--- src/rtl/opb_regbank_pkg.sv ---
// Shared definitions for the OPB register bank: CTRL bit layout, slave FSM
// encoding and the OPB (bit 0 = MSB) to user (bit 31 = MSB) lane mapping.
package opb_regbank_pkg;

    localparam int CTRL_COMMIT    = 0;
    localparam int CTRL_AUTO      = 1;
    localparam int CTRL_COUNT_LSB = 16;

    typedef enum logic {
        ST_IDLE = 1'b0,
        ST_ACK  = 1'b1
    } slv_state_e;

    // OPB bit i carries user bit 31-i.
    function automatic logic [31:0] opb_to_user(input logic [0:31] d);
        logic [31:0] u;
        for (int i = 0; i < 32; i++) begin
            u[31-i] = d[i];
        end
        return u;
    endfunction

    function automatic logic [0:31] user_to_opb(input logic [31:0] u);
        logic [0:31] d;
        for (int i = 0; i < 32; i++) begin
            d[i] = u[31-i];
        end
        return d;
    endfunction

    // BE[k] enables OPB lane DBus[8k:8k+7], i.e. user bits 31-8k downto 24-8k.
    function automatic logic [31:0] be_to_mask(input logic [0:3] be);
        logic [31:0] m;
        for (int k = 0; k < 4; k++) begin
            m[31-8*k -: 8] = {8{be[k]}};
        end
        return m;
    endfunction

endpackage

--- src/rtl/opb_register_bank_ppc2simulink_if.sv ---
// OPB slave-side bus bundle; the master modport is the bus/testbench view.
interface opb_register_bank_ppc2simulink_if;
    logic [0:31] OPB_ABus;
    logic [0:3]  OPB_BE;
    logic [0:31] OPB_DBus;
    logic        OPB_RNW;
    logic        OPB_select;
    logic        OPB_seqAddr;
    logic [0:31] Sl_DBus;
    logic        Sl_xferAck;
    logic        Sl_errAck;
    logic        Sl_retry;
    logic        Sl_toutSup;

    modport master (
        output OPB_ABus, OPB_BE, OPB_DBus, OPB_RNW, OPB_select, OPB_seqAddr,
        input  Sl_DBus, Sl_xferAck, Sl_errAck, Sl_retry, Sl_toutSup
    );

    modport slave (
        input  OPB_ABus, OPB_BE, OPB_DBus, OPB_RNW, OPB_select, OPB_seqAddr,
        output Sl_DBus, Sl_xferAck, Sl_errAck, Sl_retry, Sl_toutSup
    );
endinterface

--- src/rtl/opb_regbank_slave_if.sv ---
// OPB slave front end: address decode, two-state ack FSM, transfer capture
// and readback mux. Produces a single-cycle write request for the bank.
module opb_regbank_slave_if
    import opb_regbank_pkg::*;
#(
    parameter logic [31:0] C_BASEADDR = 32'h0108D800,
    parameter logic [31:0] C_HIGHADDR = 32'h0108D8FF,
    parameter int          N_REGS     = 4,
    parameter int          IDX_W      = 2
) (
    input  logic                    clk,
    input  logic                    rst,
    opb_register_bank_ppc2simulink_if.slave opb,
    input  logic [N_REGS*32-1:0]    rd_shadow,
    input  logic [31:0]             ctrl_rd,
    output logic                    wr_en,
    output logic                    wr_is_data,
    output logic                    wr_is_ctrl,
    output logic [IDX_W-1:0]        wr_idx,
    output logic [31:0]             wr_data,
    output logic [31:0]             wr_mask
);

    slv_state_e  state_q, state_d;
    logic [29:0] widx_q, widx_d;
    logic [31:0] data_q, data_d;
    logic [0:3]  be_q, be_d;
    logic        rnw_q, rnw_d;

    logic        hit;
    logic [31:0] offset;
    logic        ack;
    logic [31:0] rd_user;
    logic [2:0]  unused_bits;

    assign offset      = opb.OPB_ABus - C_BASEADDR;
    assign hit         = opb.OPB_select && (opb.OPB_ABus >= C_BASEADDR) && (opb.OPB_ABus <= C_HIGHADDR);
    assign unused_bits = {opb.OPB_seqAddr, offset[1:0]};

    // Ack is masked by reset so a reset landing in ACK aborts with no ack.
    assign ack        = (state_q == ST_ACK) && !rst;
    assign wr_is_data = widx_q < 30'(N_REGS);
    assign wr_is_ctrl = widx_q == 30'(N_REGS);
    assign wr_idx     = widx_q[IDX_W-1:0];
    assign wr_en      = ack && !rnw_q;
    assign wr_data    = data_q;
    assign wr_mask    = be_to_mask(be_q);

    assign opb.Sl_xferAck = ack;
    assign opb.Sl_errAck  = 1'b0;
    assign opb.Sl_retry   = 1'b0;
    assign opb.Sl_toutSup = 1'b0;

    // Next state and capture of the transfer on the IDLE->ACK edge.
    always_comb begin
        state_d = state_q;
        widx_d  = widx_q;
        data_d  = data_q;
        be_d    = be_q;
        rnw_d   = rnw_q;
        if (state_q == ST_IDLE) begin
            if (hit) begin
                state_d = ST_ACK;
                widx_d  = offset[31:2];
                data_d  = opb_to_user(opb.OPB_DBus);
                be_d    = opb.OPB_BE;
                rnw_d   = opb.OPB_RNW;
            end
        end else begin
            state_d = ST_IDLE;
        end
    end

    // FSM state register.
    always_ff @(posedge clk) begin
        if (rst) begin
            state_q <= ST_IDLE;
        end else begin
            state_q <= state_d;
        end
    end

    // Captured transfer fields; only meaningful while in ACK.
    always_ff @(posedge clk) begin
        widx_q <= widx_d;
        data_q <= data_d;
        be_q   <= be_d;
        rnw_q  <= rnw_d;
    end

    // Readback mux: shadow for data words, CTRL image, zero for reserved.
    always_comb begin
        rd_user = '0;
        if (wr_is_data) begin
            rd_user = rd_shadow[32*int'(wr_idx) +: 32];
        end else if (wr_is_ctrl) begin
            rd_user = ctrl_rd;
        end
        opb.Sl_DBus = (ack && rnw_q) ? user_to_opb(rd_user) : '0;
    end

endmodule

--- src/rtl/opb_register_bank_ppc2simulink.sv ---
// Double-buffered OPB register bank: software writes shadows, a commit (or
// auto-commit on each data write) copies them to the user-facing outputs.
module opb_register_bank_ppc2simulink
    import opb_regbank_pkg::*;
#(
    parameter logic [31:0] C_BASEADDR   = 32'h0108D800,
    parameter logic [31:0] C_HIGHADDR   = 32'h0108D8FF,
    parameter int          C_OPB_AWIDTH = 32,
    parameter int          C_OPB_DWIDTH = 32,
    parameter int          N_REGS       = 4,
    parameter logic [31:0] INIT_VALUE   = 32'h0
) (
    input  logic                 OPB_Clk,
    input  logic                 OPB_Rst,
    opb_register_bank_ppc2simulink_if.slave opb,
    output logic [N_REGS*32-1:0] user_data_out,
    output logic                 user_update,
    output logic [15:0]          commit_count
);

    localparam int IDX_W = (N_REGS > 1) ? $clog2(N_REGS) : 1;

    if (C_OPB_DWIDTH != 32 || C_OPB_AWIDTH != 32) begin : g_bad_width
        $error("opb_register_bank_ppc2simulink: only 32-bit OPB is supported");
    end
    if (N_REGS < 1 || N_REGS > 64) begin : g_bad_nregs
        $error("opb_register_bank_ppc2simulink: N_REGS must be 1..64");
    end
    if ((longint'(C_HIGHADDR) - longint'(C_BASEADDR) + 1) < longint'(4 * (N_REGS + 1))) begin : g_bad_window
        $error("opb_register_bank_ppc2simulink: address window too small for N_REGS+1 words");
    end

    logic [31:0] shadow_q [N_REGS];
    logic [31:0] shadow_d [N_REGS];
    logic [31:0] active_q [N_REGS];
    logic [31:0] active_d [N_REGS];
    logic        auto_q, auto_d;
    logic [15:0] commit_count_q, commit_count_d;
    logic        user_update_q, user_update_d;

    logic [N_REGS*32-1:0] rd_shadow;
    logic [31:0]          ctrl_rd;
    logic                 wr_en, wr_is_data, wr_is_ctrl;
    logic [IDX_W-1:0]     wr_idx;
    logic [31:0]          wr_data, wr_mask;
    logic [31:0]          merged;

    for (genvar k = 0; k < N_REGS; k++) begin : g_flat
        assign rd_shadow[32*k +: 32]     = shadow_q[k];
        assign user_data_out[32*k +: 32] = active_q[k];
    end

    assign ctrl_rd      = {commit_count_q, 14'b0, auto_q, 1'b0};
    assign user_update  = user_update_q;
    assign commit_count = commit_count_q;

    opb_regbank_slave_if #(
        .C_BASEADDR (C_BASEADDR),
        .C_HIGHADDR (C_HIGHADDR),
        .N_REGS     (N_REGS),
        .IDX_W      (IDX_W)
    ) u_slave (
        .clk        (OPB_Clk),
        .rst        (OPB_Rst),
        .opb        (opb),
        .rd_shadow  (rd_shadow),
        .ctrl_rd    (ctrl_rd),
        .wr_en      (wr_en),
        .wr_is_data (wr_is_data),
        .wr_is_ctrl (wr_is_ctrl),
        .wr_idx     (wr_idx),
        .wr_data    (wr_data),
        .wr_mask    (wr_mask)
    );

    // Shadow byte merge, auto-commit and explicit commit. A CTRL write with
    // COMMIT and AUTO together commits once; AUTO only affects later writes.
    always_comb begin
        for (int k = 0; k < N_REGS; k++) begin
            shadow_d[k] = shadow_q[k];
            active_d[k] = active_q[k];
        end
        auto_d         = auto_q;
        commit_count_d = commit_count_q;
        user_update_d  = 1'b0;
        merged         = '0;
        if (wr_en && wr_is_data) begin
            merged           = (shadow_q[wr_idx] & ~wr_mask) | (wr_data & wr_mask);
            shadow_d[wr_idx] = merged;
            if (auto_q) begin
                active_d[wr_idx] = merged;
                user_update_d    = 1'b1;
                commit_count_d   = commit_count_q + 16'd1;
            end
        end
        if (wr_en && wr_is_ctrl) begin
            if (wr_mask[CTRL_AUTO]) begin
                auto_d = wr_data[CTRL_AUTO];
            end
            if (wr_mask[CTRL_COMMIT] && wr_data[CTRL_COMMIT]) begin
                for (int k = 0; k < N_REGS; k++) begin
                    active_d[k] = shadow_q[k];
                end
                user_update_d  = 1'b1;
                commit_count_d = commit_count_q + 16'd1;
            end
        end
    end

    // Bank state; everything software-visible returns to its reset value.
    always_ff @(posedge OPB_Clk) begin
        if (OPB_Rst) begin
            for (int k = 0; k < N_REGS; k++) begin
                shadow_q[k] <= INIT_VALUE;
                active_q[k] <= INIT_VALUE;
            end
            auto_q         <= 1'b0;
            commit_count_q <= 16'd0;
            user_update_q  <= 1'b0;
        end else begin
            for (int k = 0; k < N_REGS; k++) begin
                shadow_q[k] <= shadow_d[k];
                active_q[k] <= active_d[k];
            end
            auto_q         <= auto_d;
            commit_count_q <= commit_count_d;
            user_update_q  <= user_update_d;
        end
    end

endmodule
--- src/flat_wrapper.sv ---
// flat-port wrapper written by rule: the top's interface ports become plain ports
module opb_register_bank_ppc2simulink_flat import opb_regbank_pkg::*;
#(
    parameter logic [31:0] C_BASEADDR   = 32'h0108D800,
    parameter logic [31:0] C_HIGHADDR   = 32'h0108D8FF,
    parameter int          C_OPB_AWIDTH = 32,
    parameter int          C_OPB_DWIDTH = 32,
    parameter int          N_REGS       = 4,
    parameter logic [31:0] INIT_VALUE   = 32'h0
)
  (OPB_Clk, OPB_Rst, user_data_out, user_update, commit_count, opb_OPB_ABus, opb_OPB_BE, opb_OPB_DBus, opb_OPB_RNW, opb_OPB_select, opb_OPB_seqAddr, opb_Sl_DBus, opb_Sl_xferAck, opb_Sl_errAck, opb_Sl_retry, opb_Sl_toutSup);
  opb_register_bank_ppc2simulink_if opb_i ();
  input  logic OPB_Clk;
  input  logic OPB_Rst;
  output logic [N_REGS*32-1:0] user_data_out;
  output logic user_update;
  output logic [15:0] commit_count;
  input wire logic [$bits(opb_i.OPB_ABus)-1:0] opb_OPB_ABus;
  input wire logic [$bits(opb_i.OPB_BE)-1:0] opb_OPB_BE;
  input wire logic [$bits(opb_i.OPB_DBus)-1:0] opb_OPB_DBus;
  input wire logic [$bits(opb_i.OPB_RNW)-1:0] opb_OPB_RNW;
  input wire logic [$bits(opb_i.OPB_select)-1:0] opb_OPB_select;
  input wire logic [$bits(opb_i.OPB_seqAddr)-1:0] opb_OPB_seqAddr;
  output wire logic [$bits(opb_i.Sl_DBus)-1:0] opb_Sl_DBus;
  output wire logic [$bits(opb_i.Sl_xferAck)-1:0] opb_Sl_xferAck;
  output wire logic [$bits(opb_i.Sl_errAck)-1:0] opb_Sl_errAck;
  output wire logic [$bits(opb_i.Sl_retry)-1:0] opb_Sl_retry;
  output wire logic [$bits(opb_i.Sl_toutSup)-1:0] opb_Sl_toutSup;
  assign opb_i.OPB_ABus = opb_OPB_ABus;
  assign opb_i.OPB_BE = opb_OPB_BE;
  assign opb_i.OPB_DBus = opb_OPB_DBus;
  assign opb_i.OPB_RNW = opb_OPB_RNW;
  assign opb_i.OPB_select = opb_OPB_select;
  assign opb_i.OPB_seqAddr = opb_OPB_seqAddr;
  assign opb_Sl_DBus = opb_i.Sl_DBus;
  assign opb_Sl_xferAck = opb_i.Sl_xferAck;
  assign opb_Sl_errAck = opb_i.Sl_errAck;
  assign opb_Sl_retry = opb_i.Sl_retry;
  assign opb_Sl_toutSup = opb_i.Sl_toutSup;
  opb_register_bank_ppc2simulink #(.C_BASEADDR(C_BASEADDR), .C_HIGHADDR(C_HIGHADDR), .C_OPB_AWIDTH(C_OPB_AWIDTH), .C_OPB_DWIDTH(C_OPB_DWIDTH), .N_REGS(N_REGS), .INIT_VALUE(INIT_VALUE)) u_core (.OPB_Clk(OPB_Clk), .OPB_Rst(OPB_Rst), .opb(opb_i), .user_data_out(user_data_out), .user_update(user_update), .commit_count(commit_count));
endmodule
--- config.mk ---
export PLATFORM = ihp-sg13g2
export DESIGN_NAME = opb_register_bank_ppc2simulink_flat
export DESIGN_NICKNAME = d
export VERILOG_FILES = /design/src/rtl/opb_regbank_pkg.sv /design/src/rtl/opb_register_bank_ppc2simulink_if.sv /design/src/rtl/opb_regbank_slave_if.sv /design/src/rtl/opb_register_bank_ppc2simulink.sv /design/src/flat_wrapper.sv
export SDC_FILE = /design/constraint.sdc
export NUM_CORES = 1
export LEC_CHECK = 0
export BUFFER_PORTS_ARGS = -buffer_cell sg13g2_buf_2
export CAP_MARGIN = 5
export CORE_UTILIZATION = 55
export DETAILED_ROUTE_END_ITERATION = 10
export GPL_TIMING_DRIVEN = 0
export PLACE_DENSITY = 0.76
export SYNTH_ARGS = -nofsm -noshare
export SYNTH_HDL_FRONTEND = slang
export SYNTH_HIERARCHICAL = 1
export SYNTH_SLANG_ARGS = --single-unit
--- constraint.sdc ---
create_clock -name OPB_Clk -period 3 [get_ports OPB_Clk]
set_input_delay 0.75 -clock OPB_Clk [delete_from_list [all_inputs] [get_ports OPB_Clk]]
set_output_delay 0.75 -clock OPB_Clk [all_outputs]
set_load 0.02 [all_outputs]
==> insert_results.sql, run 1 <==
INSERT INTO impl_metrics (metric_group, metric, value, unit) VALUES
('run_status', 'run_status', 'finished, final reports clean', ''),
('timing', 'worst_hold_slack', '0.2743', 'ns'),
('floorplan', 'floorplan.die_area', '0.07815', 'mm²'),
('floorplan', 'floorplan.initialDensity', '55.76', '%'),
('clock_network', 'ctsHtreeMaxLevel', '3', ''),
('place', 'port-buffer-count', '247', ''),
('clock_network', 'clk_pin_slew', '0.03', 'ns'),
('timing', 'total_setup_violations_reported_at_the_end_of_the_flow', '0', ''),
('logic_synthesis', 'synthCells', '1858', ''),
('finish', 'flow.area_growth_from_synthesis', '25.33', '%'),
('floorplan', 'design.portCount', '254', ''),
('grt', 'grt_max_degree', '9', ''),
('clock_network', 'clockRootBuffer', 'buf_8', ''),
('clock_network', 'cts_hold_buf', '0', ''),
('floorplan', 'num_rows', '64', ''),
('timing', 'hold_viol_final', '0', ''),
('finish', 'layout-drive-gt1-share', '16.13', '%'),
('route', 'detailedRoute.firstPassIterationCount', '5', ''),
('place', 'dp_hpwl', '77880', 'µm'),
('critical_path', 'critPathArrivalTime', '2.17', 'ns'),
('logic_synthesis', 'avg_synthesized_cell_area', '17.70', 'µm²'),
('critical_path', 'critical_path_cell_sequence', 'buf_2, nor2b_1, nand2_1, nor4_2, buf_8, buf_8, buf_1, a22oi_1, inv_1, buf_2', ''),
('route', 'route.vias.total', '17268', ''),
('critical_path', 'criticalPathCategory', 'primary input to output pin', ''),
('worst_hold_path', 'min_path_type', 'flop to flop', ''),
('place', 'placer_congestion_estimate', '0.5155', ''),
('clock_network', 'cts_made_buffers', '52', ''),
('pwr', 'power_density', '255.1', 'mW/mm²'),
('finish', 'final_nets', '2735', ''),
('grt', 'number_of_global_route_vias_before_repair', '16831', ''),
('timing', 'slew_violations', '0', ''),
('route', 'drt-vias-per-instance', '6.477', ''),
('logic_synthesis', 'ys_seq_elements', '342', ''),
('route', 'wl', '96490', 'µm'),
('floorplan', 'die_height', '279.5', 'µm'),
('grt', 'globalRouteOverflowTotal', '0', ''),
('pwr', 'post_layout_total_power', '10.52', 'mW'),
('critical_path', 'end_kind', 'output pin', ''),
('finish', 'multiInputGateArea', '0.01375', 'mm²'),
('floorplan', 'die_w', '279.5', 'µm'),
('critical_path', 'cp_max_fo', '8', ''),
('pwr', 'ir_drop', '0.01603', 'V'),
('route', 'wire_per_inst', '36.19', 'µm'),
('floorplan', 'core_area', '0.05899', 'mm²'),
('place', 'dp.cells', '2601', ''),
('route', 'drt_first_iter_violations', '1377', ''),
('timing', 'fmaxAchievable', '342.7', 'MHz'),
('finish', 'nFillCells', '2766', ''),
('critical_path', 'cpPeakStageDelay', '0.26', 'ns'),
('timing', 'tightestPinTransition', '0.4957', 'ns'),
('timing', 'fin_worst_skew', '0.01375', 'ns'),
('logic_synthesis', 'synth_seq_area_share', '50.94', '%'),
('grt', 'grt.total_usage', '15.76', '%'),
('clock_network', 'cts_tree', 'built', ''),
('critical_path', 'required_time_of_the_critical_path', '2.25', 'ns'),
('clock_network', 'clock-sinks', '342', ''),
('timing', 'rsz0062_at_grt', 'false', ''),
('timing', 'fanout_violations', '0', ''),
('critical_path', 'crit_path_top_delay_cell', 'buf_1', ''),
('grt', 'number_of_antenna_violations_at_the_first_check_in_global_routing', '0', ''),
('timing', 'setup_tns', '0', 'ns'),
('finish', 'sequential_cell_area', '0.01675', 'mm²'),
('timing', 'slew_headroom', '80.23', '%'),
('pwr', 'total_leakage_power', '1358', 'nW'),
('clock_network', 'worst_skew_pair.late_latency', '0.33', 'ns'),
('logic_synthesis', 'ys_dominant_reg_cell', 'dfrbpq_1', ''),
('floorplan', 'well_tap_count', '0', ''),
('timing', 'final_min_period_over_clock_period', '97.26', '%'),
('logic_synthesis', 'synthDistinctLibCells', '40', ''),
('timing', 'fin_crit', '2.918', 'ns'),
('flow_run', 'maxCapViolations', '0', ''),
('finish', 'insertedDiodeCount', '0', ''),
('finish', 'most-common-layout-cells', '342 x dfrbpq_1, 342 x tiehi, 308 x buf_2, 273 x buf_1, 183 x a21oi_1', ''),
('logic_synthesis', 'synthesis.yosys.warnings', '5', ''),
('critical_path', 'startpoint_type', 'primary input', ''),
('route', 'drcViolationCount', '0', ''),
('clock_network', 'cts-root-to-sink-buffers', '3', ''),
('logic_synthesis', 'syn_area', '0.03289', 'mm²'),
('grt', 'global_route_wire_length_before_repair', '137200', 'µm'),
('route', 'detail-route-antenna-nets', '0', ''),
('finish', 'final_cell_count_no_fill', '2666', '');
## repair_timing
| action | in CTS | in global routing |
|---|---|---|
| pin swaps | 2 | 1 |
| cloned | 0 | 0 |
| setup buffers | 5 | 2 |
| resized for setup | 0 | 2 |
| setup endpoints to repair | 17 | 4 |
## report_power, final
| group | switching, mW | internal (mW) |
|---|---|---|
| logic | 0.236 | 0.148 |
| registers | 0.00820 | 6.20 |
| clock network | 1.40 | 2.53 |
| total | 1.64 | 8.88 |
## cells in the mapped netlist (18+ instances only)
cell type  instances  area share (%)
mux2_1           117             6.5
a21oi_1          183             5.0
buf_2             59             1.6
nand3_1           48             1.3
nor3_1            53             1.5
o21ai_1          173             4.8
or3_1             21            0.81
inv_1             55            0.91
or2_1             81             2.2
dfrbpq_1         342              51
nand2b_1         136             3.8
buf_4             18            0.79
nor2b_1           35            0.97
buf_1            131             2.9
a22oi_1          116             3.8
and2_1            27            0.74
mux4_1            32             3.7
nand2_1           99             2.2
nor2_1            22            0.49
## kinds of logic after synthesis
logic type	after synthesis	synth area share, %
flops	342	50.94
compound gates	501	14.92
xor+xnor	4	0.1765
other cells	4	0.08827
buf+inv	275	7.167
mux	149	10.16
simple gates	583	16.55
## metrics by stage
step | util [%] | area [µm²] | setup slack [ns]
after detailed placement | 65.66 | 38730 | -0.1275
after global routing | 69.88 | 41220 | 0.01402
final | 69.88 | 41220 | 0.08230
after CTS | 69.84 | 41200 | 0.02389
after floorplan | - | 35480 | 0.5775
after global placement | 63.94 | 37720 | 0.2287
## worst paths after layout
kind,start,end,slack [ns],cells after the start
min reg2reg,u_core/u_slave/widx_q[21],u_core/u_slave/widx_q[21],0.27,1
min,u_core/u_slave/widx_q[21],u_core/u_slave/widx_q[21],0.27,1
max,OPB_Rst,opb_Sl_DBus[16],0.08,10
max reg2reg,u_core/u_slave/widx_q[27],u_core/active_q[0][29],0.18,13
## state kept, by name, indices dropped and copies added (netlist names)
signal and count:
u_core/u_slave/be_q 4, u_core/u_slave/widx_q 30, u_core/u_slave/wr_data 32, u_core/u_slave/state_q 1
u_core/shadow_q 128, u_core/auto_q 1, u_core/commit_count 16, u_core/user_update 1
u_core/active_q 128, u_core/u_slave/rnw_q 1
## cell type report
type	instances	share of cell area (%)
multi-input cells	1237	33.36
clock buffers	57	5.797
flip-flops and latches	342	40.64
tie cells	360	6.338
inverters	56	0.7438
clock inverters	1	0.01761
repair buffers	394	8.129
plain buffers	219	4.974
## per-layer routing
metal | vias up | wire length [µm] | share of wire (%) | global-route usage (%)
Metal3 | 1012 | 44020 | 46 | 26.02
Metal2 | 8104 | 44290 | 46 | 36.76
Metal5 | - | 339 | 0.35 | 0
Metal4 | 47 | 7852 | 8.1 | 1.340
Metal1 | 8105 | - | - | -
## worst max-delay path: cells and delay by family
| family | cells | cell delay [ns] |
|---|---|---|
| simple gates | 3 | 0.48 |
| compound gates | 1 | 0.22 |
| buf+inv | 6 | 0.73 |
Note: power is estimated with default switching activity, not from simulation.
==> inputs of run 2 (changes only) <==
BUFFER_PORTS_ARGS = default   (was -buffer_cell sg13g2_buf_2)
DONT_BUFFER_PORTS = 1   (was default)
PLACE_DENSITY = 0.71   (was 0.76)
==> run 2 against run 1 <==
  * Die area unchanged
  * Critical path type is now flop to output pin
  * Clock skew fell by 0.0046 ns
  * Critical endpoint is now opb_Sl_DBus[1]
  * Sequential share of layout area up 2.4 points
  * Total power shrank 0.35%
  * Flip-flop and latch count stayed put
  * First-iteration DRC count decreased by 15%
==> insert_results.sql, run 2 (synthesized netlist as in run 1, its figures left out) <==
INSERT INTO impl_metrics (metric_group, metric, value, unit) VALUES
('floorplan', 'core_area', '0.05899', 'mm²'),
('floorplan', 'floorplan.die_area', '0.07815', 'mm²'),
('place', 'detailedPlace.worstSlack', '-0.1683', 'ns'),
('grt', 'grt_max_degree', '9', ''),
('finish', 'flow.area_growth_from_synthesis', '18.44', '%'),
('pwr', 'post_layout_total_power', '10.48', 'mW'),
('critical_path', 'source_of_the_worst_register_to_register_timing_path', 'u_core/u_slave/widx_q[19]', ''),
('timing', 'fmaxAchievable', '346.4', 'MHz'),
('critical_path', 'criticalPathCategory', 'flop to output pin', ''),
('finish', 'postLayoutCellArea', '0.03896', 'mm²'),
('critical_path', 'end_kind', 'output pin', ''),
('finish', 'final_cell_count_no_fill', '2416', ''),
('clock_network', 'clock-sinks', '342', ''),
('timing', 'slew_headroom', '78.95', '%'),
('route', 'wire_per_inst', '39.13', 'µm'),
('place', 'dp.cells', '2354', ''),
('floorplan', 'design.portCount', '254', ''),
('timing', 'fin_worst_skew', '0.009174', 'ns'),
('critical_path', 'critPathArrivalTime', '2.14', 'ns'),
('route', 'drt_first_iter_violations', '1171', ''),
('worst_hold_path', 'worst_hold_startpoint', 'u_core/u_slave/widx_q[21]', ''),
('grt', 'number_of_antenna_violations_at_the_first_check_in_global_routing', '0', ''),
('run_status', 'run_status', 'finished, final reports clean', ''),
('finish', 'nFillCells', '2821', ''),
('pwr', 'power_density', '269.1', 'mW/mm²'),
('critical_path', 'required_time_of_the_critical_path', '2.25', 'ns'),
('clock_network', 'cts_made_buffers', '52', ''),
('pwr', 'total_leakage_power', '1475', 'nW'),
('clock_network', 'clk_pin_slew', '0.03', 'ns'),
('finish', 'insertedDiodeCount', '0', ''),
('finish', 'layout-drive-gt1-share', '7.533', '%'),
('timing', 'fin_crit', '2.887', 'ns'),
('worst_hold_path', 'min_path_type', 'flop to flop', ''),
('floorplan', 'die_w', '279.5', 'µm'),
('finish', 'most-common-layout-cells', '342 x dfrbpq_1, 342 x tiehi, 272 x buf_1, 183 x a21oi_1, 173 x o21ai_1', ''),
('grt', 'globalRouteOverflowTotal', '0', ''),
('place', 'placed_cell_area', '0.03649', 'mm²'),
('clock_network', 'worst_skew_pair.late_latency', '0.33', 'ns'),
('timing', 'total_setup_violations_reported_at_the_end_of_the_flow', '0', ''),
('timing', 'fanout_violations', '0', ''),
('clock_network', 'ctsHtreeMaxLevel', '3', ''),
('critical_path', 'startpoint_type', 'flop', ''),
('route', 'route.vias.total', '16178', ''),
('route', 'detail-route-antenna-nets', '0', ''),
('timing', 'hold_viol_final', '0', ''),
('timing', 'worst_hold_slack', '0.2746', 'ns'),
('route', 'drcViolationCount', '0', ''),
('grt', 'grt.total_usage', '15.42', '%'),
('timing', 'final_min_period_over_clock_period', '96.23', '%'),
('place', 'placer_congestion_estimate', '0.5156', ''),
('critical_path', 'timing.critical_path.from', 'u_core/u_slave/widx_q[0]', ''),
('timing', 'rsz0062_at_grt', 'false', ''),
('route', 'wl', '94530', 'µm'),
('grt', 'global_route_wire_length_before_repair', '132000', 'µm'),
('pwr', 'ir_drop', '0.006462', 'V'),
('timing', 'tightestPinTransition', '0.5278', 'ns'),
('timing', 'final.setup.worst_slack', '0.1132', 'ns'),
('clock_network', 'clockRootBuffer', 'buf_8', ''),
('clock_network', 'cts_hold_buf', '0', ''),
('flow_run', 'maxCapViolations', '0', ''),
('critical_path', 'cp_max_fo', '8', ''),
('clock_network', 'cts_tree', 'built', ''),
('floorplan', 'well_tap_count', '0', ''),
('grt', 'number_of_global_route_vias_before_repair', '15680', ''),
('route', 'drt-vias-per-instance', '6.696', ''),
('floorplan', 'floorplan.initialDensity', '55.76', '%'),
('place', 'port-buffer-count', '0', ''),
('finish', 'final_nets', '2485', ''),
('floorplan', 'die_height', '279.5', 'µm'),
('place', 'dp_hpwl', '76230', 'µm'),
('route', 'detailedRoute.firstPassIterationCount', '5', ''),
('timing', 'slew_violations', '0', ''),
('floorplan', 'num_rows', '64', ''),
('clock_network', 'cts-root-to-sink-buffers', '3', '');
run 2: changes by cell type in the layout (fill, tap and decap cells not counted):
cell     before  now
buf_1       273  272
nor2b_1      35   34
nor2b_2       0    1
buf_4        19   18
buf_2       308   60
run 2: worst paths after layout:
path	depth (start not counted)	slack (ns)	endpoint
worst min register to register	1	0.27	u_core/u_slave/widx_q[21]
worst max register to register	13	0.17	u_core/active_q[0][30]
worst max-delay path	6	0.11	opb_Sl_DBus[1]
worst min-delay path	1	0.27	u_core/u_slave/widx_q[21]
run 2: metal layers:
metal | track usage (%) | routed length [µm]
Metal5 | 0.1560 | 388
Metal4 | 1.511 | 7825
Metal3 | 26.12 | 44430
Metal2 | 34.74 | 41890
run 2: cell type report:
cell class	count	area (µm²)	area share, %
Tie cell	360	2613	6.707
Buffer	219	2050	5.263
Clock buffer	57	2390	6.134
Timing Repair Buffer	144	1080	2.771
Multi-Input combinational cell	1237	13750	35.31
Inverter	56	306.6	0.7871
Clock inverter	1	7.258	0.01863
Sequential cell	342	16750	43.01
run 2: metrics by stage:
step           utilization [%]  setup TNS [ns]
2_1_floorplan                -               0
3_3_place_gp             60.14               0
3_5_place_dp             61.86          -3.517
4_1_cts                  66.03               0
5_1_grt                  66.04               0
6_report                 66.04               0
run 2: critical path, stage by stage (launching register included):
cell,delay (ns)
dfrbpq_1,0.18
buf_1,0.25
buf_1,0.24
buf_1,0.46
mux4_1,0.34
a22oi_1,0.18
inv_1,0.15
run 2: repair_timing:
item / in CTS / in global routing
gates resized for setup: 0 / 2
pin swaps: 2 / 0
hold endpoints to repair: 0 / 0
endpoints found under the setup margin: 17 / 12
cloned: 0 / 0
setup buffers: 4 / 0
run 2: power breakdown:
part / switching, mW / total [mW] / internal (mW)
Combinational: 0.225 / 0.351 / 0.125
Sequential: 0.00767 / 6.20 / 6.20
Clock: 1.39 / 3.93 / 2.53
Total: 1.63 / 10.5 / 8.85
